<file path="src/rtl/elastic_memory_responder_pkg.sv">
// Shared word/address widths and default read latency used by the memory responder and its storage.
package elastic_memory_responder_pkg;
  localparam int DATA_WIDTH        = 16;
  localparam int ADDRESS_WIDTH     = 10;
  localparam int LOAD_CYCLE        = 3;
  localparam int DEFAULT_MEM_DEPTH = 256;
endpackage

</file>
<file path="src/rtl/elastic_memory_responder_memory_array.sv">
// Word storage with one write port and one combinational read port.
// Addresses at or above MEM_DEPTH are inert: writes are dropped and reads return zero.
module memory_array
  import elastic_memory_responder_pkg::*;
#(
  parameter int DATA_WIDTH    = elastic_memory_responder_pkg::DATA_WIDTH,
  parameter int ADDRESS_WIDTH = elastic_memory_responder_pkg::ADDRESS_WIDTH,
  parameter int MEM_DEPTH     = DEFAULT_MEM_DEPTH
) (
  input  logic                     clk,
  input  logic                     i_we,
  input  logic [ADDRESS_WIDTH-1:0] i_waddr,
  input  logic [DATA_WIDTH-1:0]    i_wdata,
  input  logic [ADDRESS_WIDTH-1:0] i_raddr,
  output logic [DATA_WIDTH-1:0]    o_rdata
);

  localparam int IDX_W = (MEM_DEPTH > 1) ? $clog2(MEM_DEPTH) : 1;
  localparam logic [ADDRESS_WIDTH:0] DEPTH_L = (ADDRESS_WIDTH + 1)'(MEM_DEPTH);

  logic [DATA_WIDTH-1:0] r_mem [MEM_DEPTH];
  logic                  w_wr_ok;
  logic                  w_rd_ok;

  // Range is checked on the full address so high bits never alias into the array.
  assign w_wr_ok = ({1'b0, i_waddr} < DEPTH_L);
  assign w_rd_ok = ({1'b0, i_raddr} < DEPTH_L);

  always_ff @(posedge clk) begin
    if (i_we && w_wr_ok) begin
      r_mem[i_waddr[IDX_W-1:0]] <= i_wdata;
    end
  end

  assign o_rdata = w_rd_ok ? r_mem[i_raddr[IDX_W-1:0]] : '0;

endmodule

</file>
<file path="src/rtl/elastic_memory_responder.sv">
// Valid/stop memory responder: writes commit on accept; reads respond READ_CYCLE cycles after accept.
// req_stop holds off new requests until the pending response transfers; resp_data holds under resp_stop.
module elastic_memory_responder
  import elastic_memory_responder_pkg::*;
#(
  parameter int DATA_WIDTH    = elastic_memory_responder_pkg::DATA_WIDTH,
  parameter int ADDRESS_WIDTH = elastic_memory_responder_pkg::ADDRESS_WIDTH,
  parameter int MEM_DEPTH     = DEFAULT_MEM_DEPTH,
  parameter int READ_CYCLE    = elastic_memory_responder_pkg::LOAD_CYCLE
) (
  input  logic                     clk,
  input  logic                     reset,
  input  logic                     start_exec,
  input  logic                     init_write,
  input  logic [ADDRESS_WIDTH-1:0] init_address,
  input  logic [DATA_WIDTH-1:0]    init_data,
  input  logic                     req_valid,
  output logic                     req_stop,
  input  logic                     req_write,
  input  logic [ADDRESS_WIDTH-1:0] req_address,
  input  logic [DATA_WIDTH-1:0]    req_write_data,
  output logic                     resp_valid,
  input  logic                     resp_stop,
  output logic [DATA_WIDTH-1:0]    resp_data
);

  typedef enum logic [1:0] {
    ST_IDLE      = 2'd0,
    ST_READ_WAIT = 2'd1,
    ST_RESPOND   = 2'd2
  } state_t;

  localparam int CNT_W = (READ_CYCLE > 1) ? $clog2(READ_CYCLE) : 1;

  state_t                  r_state;
  state_t                  w_next_state;
  logic                    r_exec_en;
  logic [CNT_W-1:0]        r_cnt;
  logic [DATA_WIDTH-1:0]   r_rdata;

  logic                    w_req_stop;
  logic                    w_resp_valid;
  logic                    w_req_fire;
  logic                    w_resp_fire;
  logic                    w_rd_fire;
  logic                    w_wr_fire;
  logic                    w_init_we;
  logic                    w_mem_we;
  logic [ADDRESS_WIDTH-1:0] w_mem_waddr;
  logic [DATA_WIDTH-1:0]   w_mem_wdata;
  logic [DATA_WIDTH-1:0]   w_mem_rdata;

  assign w_req_fire  = req_valid & ~w_req_stop;
  assign w_resp_fire = w_resp_valid & ~resp_stop;
  assign w_rd_fire   = w_req_fire & ~req_write;
  assign w_wr_fire   = w_req_fire & req_write;

  always_ff @(posedge clk) begin
    if (reset) begin
      r_exec_en <= 1'b0;
    end else if (start_exec) begin
      r_exec_en <= 1'b1;
    end
  end

  // State register
  always_ff @(posedge clk) begin
    if (reset) begin
      r_state <= ST_IDLE;
    end else begin
      r_state <= w_next_state;
    end
  end

  // Next-state logic
  always_comb begin
    w_next_state = r_state;
    case (r_state)
      ST_IDLE: begin
        if (w_rd_fire) begin
          w_next_state = (READ_CYCLE == 1) ? ST_RESPOND : ST_READ_WAIT;
        end
      end
      ST_READ_WAIT: begin
        if (r_cnt == CNT_W'(1)) begin
          w_next_state = ST_RESPOND;
        end
      end
      ST_RESPOND: begin
        if (w_resp_fire) begin
          w_next_state = ST_IDLE;
        end
      end
      default: w_next_state = ST_IDLE;
    endcase
  end

  // Output logic
  always_comb begin
    w_req_stop   = 1'b1;
    w_resp_valid = 1'b0;
    case (r_state)
      ST_IDLE:    w_req_stop   = ~r_exec_en;
      ST_RESPOND: w_resp_valid = 1'b1;
      default: begin
        w_req_stop   = 1'b1;
        w_resp_valid = 1'b0;
      end
    endcase
  end

  // Read word is captured at accept so later writes cannot disturb the pending response.
  always_ff @(posedge clk) begin
    if (reset) begin
      r_cnt   <= '0;
      r_rdata <= '0;
    end else if (w_rd_fire) begin
      r_cnt   <= CNT_W'(READ_CYCLE - 1);
      r_rdata <= w_mem_rdata;
    end else if (r_state == ST_READ_WAIT && r_cnt != '0) begin
      r_cnt <= r_cnt - CNT_W'(1);
    end
  end

  // Preload and request writes never overlap: requests are only accepted once execution is enabled.
  assign w_init_we   = init_write & ~r_exec_en;
  assign w_mem_we    = w_init_we | w_wr_fire;
  assign w_mem_waddr = w_init_we ? init_address : req_address;
  assign w_mem_wdata = w_init_we ? init_data : req_write_data;

  memory_array #(
    .DATA_WIDTH    (DATA_WIDTH),
    .ADDRESS_WIDTH (ADDRESS_WIDTH),
    .MEM_DEPTH     (MEM_DEPTH)
  ) u_memory_array (
    .clk     (clk),
    .i_we    (w_mem_we),
    .i_waddr (w_mem_waddr),
    .i_wdata (w_mem_wdata),
    .i_raddr (req_address),
    .o_rdata (w_mem_rdata)
  );

  assign req_stop   = w_req_stop;
  assign resp_valid = w_resp_valid;
  assign resp_data  = r_rdata;

endmodule

</file>
<file path="config.mk">
export PLATFORM = ihp-sg13g2
export DESIGN_NAME = elastic_memory_responder
export DESIGN_NICKNAME = d
export VERILOG_FILES = /design/src/rtl/elastic_memory_responder_pkg.sv /design/src/rtl/elastic_memory_responder_memory_array.sv /design/src/rtl/elastic_memory_responder.sv
export SDC_FILE = /design/constraint.sdc
export NUM_CORES = 2
export LEC_CHECK = 0
export BUFFER_PORTS_ARGS = -buffer_cell sg13g2_buf_2
export CAP_MARGIN = 20
export CORE_MARGIN = 17
export CORE_UTILIZATION = 28
export DETAILED_ROUTE_END_ITERATION = 7
export PLACE_DENSITY = 0.46
export SLEW_MARGIN = 20
export SYNTH_ARGS = -nofsm -noshare
export SYNTH_HDL_FRONTEND = slang
export SYNTH_SLANG_ARGS = --single-unit
</file>
<file path="constraint.sdc">
create_clock -name clk -period 1.88 [get_ports clk]
set_input_delay 0.188 -clock clk [delete_from_list [all_inputs] [get_ports clk]]
set_output_delay 0.188 -clock clk [all_outputs]
set_load 0.005 [all_outputs]
</file>
# [Word-level counts from Yosys, hierarchy flattened]
# Memory sizes are Yosys's and may differ from the RTL's.
# Index checks and enable logic that the tools add are counted.
[totals] n_memories=1 ff_bits=21 ramBits=4096 elab_cells=45
[memory_table] name="u_memory_array.r_mem" depth=256 word_bits=16 rd=1 rd_ports_with_merged_regs=0 wr=1 line_no="elastic_memory_responder_memory_array.sv:21" text="logic [DATA_WIDTH-1:0] r_mem [MEM_DEPTH];"
[classes] eq_ne=6 n_mux=13 bitwise=10 magnitude_cmp=2 add_sub_neg=1 n_reduce_logical=7
[op_table] operator="$mux 16" count=2
[op_table] operator="$lt 10x9->1 const B" count=2
[op_table] operator="$mux 10" count=1
[op_table] operator="$mux 2" count=5
[op_table] operator="$ne 2x2->1 const B" count=3
[op_table] operator="$pmux 2 s3" count=1
[op_table] operator="$and 1x1->1" count=5
[op_table] operator="$eq 2x1->1 const B" count=2
[op_table] operator="$mux 1" count=4
[op_table] operator="$not 1->1" count=4
[op_table] operator="$reduce_bool 2->1" count=2
[op_table] operator="$reduce_and 3->1" count=1
[op_table] operator="$eq 2x2->1 const B" count=1
[op_table] operator="$logic_and 1x1->1" count=2
[op_table] operator="$logic_not 2->1" count=1
[op_table] operator="$reduce_or 2->1" count=1
[op_table] operator="$sub 2x1->2 const B" count=1
[op_table] operator="$or 1x1->1" count=1

# [Longest topological paths before layout]
[depth] depth_word=9 mapped_depth=14

# [Modules after synthesis]
# Synthesis repeated with hierarchy kept, for this count alone.
[unflattened] cells_unflattened=12483 hier_area_um2=358849.2
[by_module_without_submodules] module="memory_array" area_each_um2=356385.3 n_inst=1 cells_each=12354
[by_module_without_submodules] module="elastic_memory_responder" area_each_um2=2463.9 n_inst=1 cells_each=129

# [Worst setup path after synthesis]
# OpenSTA, ideal clock, no wires.
[synth_path] kind="input-to-reg" startpoint="input req_address[2]" endpoint="register r_rdata[15] (netlist: resp_data[15])" path_slack_ps=325 stages=10 arrival_ps=1423 n_path_buf=5 setup_ps=132 t_required_ps=1748 cell_sequence="buf_8 buf_8 buf_8 buf_8 buf_4 mux4_1 mux4_1 mux2_1 a221oi_1 a221oi_1"
[synth_between] elab_chain_len=2 elab_cells_between_ends=3
[synth_rtl] item="start: declaration" line_no="elastic_memory_responder.sv:20" text="input logic [ADDRESS_WIDTH-1:0] req_address,"
[synth_rtl] item="$mem_v2 256x16 or $lt 10x9->1 (tied branches)"
[synth_rtl] item="$mux 16 (*)" line_no="elastic_memory_responder_memory_array.sv:35" text="assign o_rdata = w_rd_ok ? r_mem[i_raddr[IDX_W-1:0]] : '0;"
[synth_rtl] item="end signal: assignment" line_no="elastic_memory_responder.sv:119" text="r_rdata <= w_mem_rdata;"
[synth_rtl] item="end: declaration" line_no="elastic_memory_responder.sv:39" text="logic [DATA_WIDTH-1:0] r_rdata;"
# Every way passes the cells marked *; elsewhere a longest branch is shown, timed or not.
# A chain may end at the register's enable or synchronous reset.

# [Worst setup path in the final report]
[layout_path] startpoint="input req_address[2]" endpoint="register r_rdata[8] (netlist: resp_data[8])"
# Same word-level chain as after synthesis.

==> metrics.md <==
| Metric | Value |
|---|---|
| Outcome | finished with violations |
| Failing checks | max-fanout violations, negative setup slack |
| Area of the multi-input gates | approximately 130000 sq um |
| Max-slew headroom | between 70% and 80% |
| Reg power frac | 55.0% |
| Hold_ws | 0.2555 ns |
| Crit-path slowest cell | a221oi_1 |
| CP Buf/Inv Count | 7 |
| Worst skew pair latency | between 0.6 and 0.7 ns |
| Via density | between 6 and 7 |
| Drt wl/cell | between 40 and 50 microns |
| Finished Layout Cells | between 15000 and 20000 |
| Final Hold Fails | 0 |
| Syn-to-layout area delta | 30.25% |
| Nature of the critical path endpoint | flip-flop |
| Largest area contributor in the netlist | dfrbpq_1 |
| WS Path Type | input pin to flip-flop |
| Most used DFF post-synth | dfrbpq_1 |
| Die Span Y | 1163 microns |
| CP most frequent cell | o21ai_1 |
| Worst Max-Slew Pin Slew | roughly 0.70 ns |
| Filler cells | 75710 |
| Wire length on Metal4 | between 20000 and 25000 microns |
| H-tree depth | 7 |
| Max-cap viol count | 0 |
| Yosys cell types | 39 |
| Site Rows | between 200 and 300 |
| Worst Path Arrival | 2.82 ns |
| Share of cells above drive strength 1 | 19.37% |
| Synthesized flop and latch total | about 4000 |
| Dpl hpwl | around 780000 microns |
| Leakage | about 54 uW |
| I/O Pins | 77 |
| RePlAce Congestion | 0.4836 |
| Cell Area, Synth | 356600 sq um |
| Reg clk slew, reported paths | 0.03 ns |
| Initial DRC count | about 6000 |
| Int Pwr | 182800 uW |
| Clk buf depth | 5 |
| VDD IR max | roughly 0.017 V |
| Worst min path class | input pin to flip-flop |
| Nets | about 20000 |
| Top cells by area, synth | dfrbpq_1 (57%), mux2_1 (22%), mux4_1 (11%), buf_8 (3.4%), buf_4 (1.5%) |
| Sequential cell area | a little over 200000 sq um |
| Final setup fails | 418 |
| Port Buffer Count | 76 |
| Fmax | ~0.42 GHz |
| Largest net degree at the start of global routing | 17 |
| DIE AREA | approximately 1400000 sq um |
| Die Width | approximately 1200 microns |
| Vias post-DR | ~120k |
| Clock Power Share | roughly two fifths |
| Psw | around 37000 uW |
| Pins over their fanout limit | 5 |
| Tap cells | 0 |
| Root buf cell | buf_16 |
| RSZ-0062 raised after global routing | yes |
| Metal3 wire length | 497100 microns |
| Overall routed net length | 989300 microns |
| Setup TNS | -24.52 ns |
| Syn Inst Count | around 13000 |
| Critical path data required time | ~2.3 ns |
| Commonest non-fill, non-tap cell in the layout | mux2_1 |
| Final Slew Violations | 0 |
| DRC viols | 0 |
| Tcrit/Tclk final | 125.9% |
| TritonCTS Buffers | 712 |
| YS warnings | 1 |
| Setup WS post-layout | -0.4878 ns |
| Dpl cells | around 19000 |
| Design Area, Final | about 460000 sq um |
| Final min period | about 2.4 ns |
| Initial Util | 28.06% |
| CP Cell Sequence | buf_4 -> buf_16 -> buf_1 -> buf_2 -> buf_2 -> buf_1 -> mux4_1 -> mux2_1 -> a221oi_1 -> o21ai_1 -> buf_8 -> o21ai_1 -> o21ai_1 |
| DRT Metal2 WL | 470000 microns |
| ANT nets after route | 0 |
| Vias in the first global route | around 130k |
| Grt ovf | 0 |
| Share of the synthesized area in the top cell type | approximately 57% |
| Global Route Usage Sum | a little under a tenth |
| CTS tree | built |
| Placed instance area | between 400000 and 500000 sq um |
| Core area | 1271000 sq um |
| Post-Syn Area per Cell | between 20 and 30 sq um |
| Pwr Density | between 400 and 500 nW/um^2 |
| Highest routed layer | Metal5 |
| Max incr delay on CP | about 0.36 ns |
| Startpoint Class | input pin |
| Clk sinks | ~4100 |
| Most frequent cells in the layout | mux2_1 (4237), tiehi (4117), dfrbpq_1 (4104) |
| Worst Path Max Fanout | 8 |
| Initial antenna violation count | 45 |
| First-pass GRT wire length | ~1300000 microns |
| Detailed Routing Iterations Pass 1 | 5 |
| Sequential share of the synthesized area | between 50% and 60% |
| Worst path top cell family by delay | buffers and inverters |
| Combinational share of power | 6.4% |
| Sw Share | 16.70% |
| Clock skew | between 0.07 and 0.08 ns |
## cell type report
type	instances	area share (%)
flip-flops and latches	4117	43.43
multi-input cells	6895	28.44
repair buffers	3958	14.66
clock buffers	715	6.983
tie cells	4117	6.433
inverters	24	0.03203
diodes	14	0.01641
clock inverters	2	0.002734
## metrics by stage
step / setup WS [ns] / utilization, % / total power (uW)
finish: -0.4878 / 36.55 / 219600
global placement: -1.459 / 32.85 / 134600
floorplan: 0.3249 / - / 128500
global route: -0.4491 / 36.55 / 224800
CTS: -0.2818 / 36.02 / 219700
detailed placement: -1.587 / 32.85 / 134600
## synth_stat cells, types with 92 or more instances
cell,n
buf_8,509
a21oi_1,120
nand3_1,92
a221oi_1,95
o21ai_1,237
buf_1,420
mux2_1,4245
buf_4,363
nand2_1,207
mux4_1,1023
nand2b_1,181
buf_2,183
a22oi_1,175
nand2_2,132
dfrbpq_1,4117
nor2_1,111
## worst register-to-register path, stage by stage, from the launching register on
cell	delay (ns)
dfrbpq_2	0.20
buf_8	0.08
inv_8	0.02
nor3_2	0.07
nand4_1	0.12
o21ai_1	0.11
buf_8	0.14
and2_2	0.15
nand2b_2	0.14
buf_16	0.14
buf_16	0.09
buf_1	0.15
nor2b_2	0.13
buf_8	0.12
buf_2	0.09
mux2_1	0.16
## state kept, by name, summed over array words and instances, names as in the netlist
register,count
r_cnt,2
r_exec_en,1
r_state,2
resp_data,16
u_memory_array.r_mem,4096
## cell families (layout without fill, tap and decap cells)
| family | Yosys count | after routing | synth area share [%] |
|---|---|---|---|
| other | 1 | 4131 | 0.002035 |
| and+or+nand+nor | 985 | 985 | 2.513 |
| DFF | 4117 | 4117 | 56.56 |
| buffers and inverters | 1523 | 4699 | 6.510 |
| AOI/OAI and AO/OA | 642 | 642 | 1.884 |
| muxes | 5268 | 5268 | 32.53 |
## final timing paths
kind	start	endpoint	slack [ns]	cells after the start
worst min-delay path	reset	resp_data[4]$_SDFFE_PP0P_	0.26	6
worst max register to register	r_exec_en$_SDFFE_PP0P_	u_memory_array.r_mem[110][10]$_DFFE_PP_	-0.14	15
worst min register to register	resp_data[6]$_SDFFE_PP0P_	resp_data[6]$_SDFFE_PP0P_	0.30	2
worst max-delay path	req_address[2]	resp_data[8]$_SDFFE_PP0P_	-0.49	13
## routing by layer
metal   vias to the layer above  GRT usage [%]
Metal1                    61170              -
Metal2                    56400          19.59
Metal3                     1615          17.02
Metal4                       62         0.2188
Metal5                        -        0.04646
## timing repair
item,CTS,global route
gates resized for setup,521,461
setup buffers,128,238
hold buffers,61,7
pin swaps,72,74
endpoints found under the setup margin,4010,3292
hold endpoints to repair,326,137
cloned,0,0
## power by group through the flow
stage | combinational (uW) | sequential (uW) | clock, uW
after floorplan | 6840 | 122000 | 0
after global placement | 12800 | 122000 | 0
after detailed placement | 12800 | 122000 | 0
after CTS | 13600 | 121000 | 85300
after global routing | 15000 | 121000 | 88900
final | 14100 | 121000 | 84700
No activity file was read; power rests on OpenSTA's default activity.
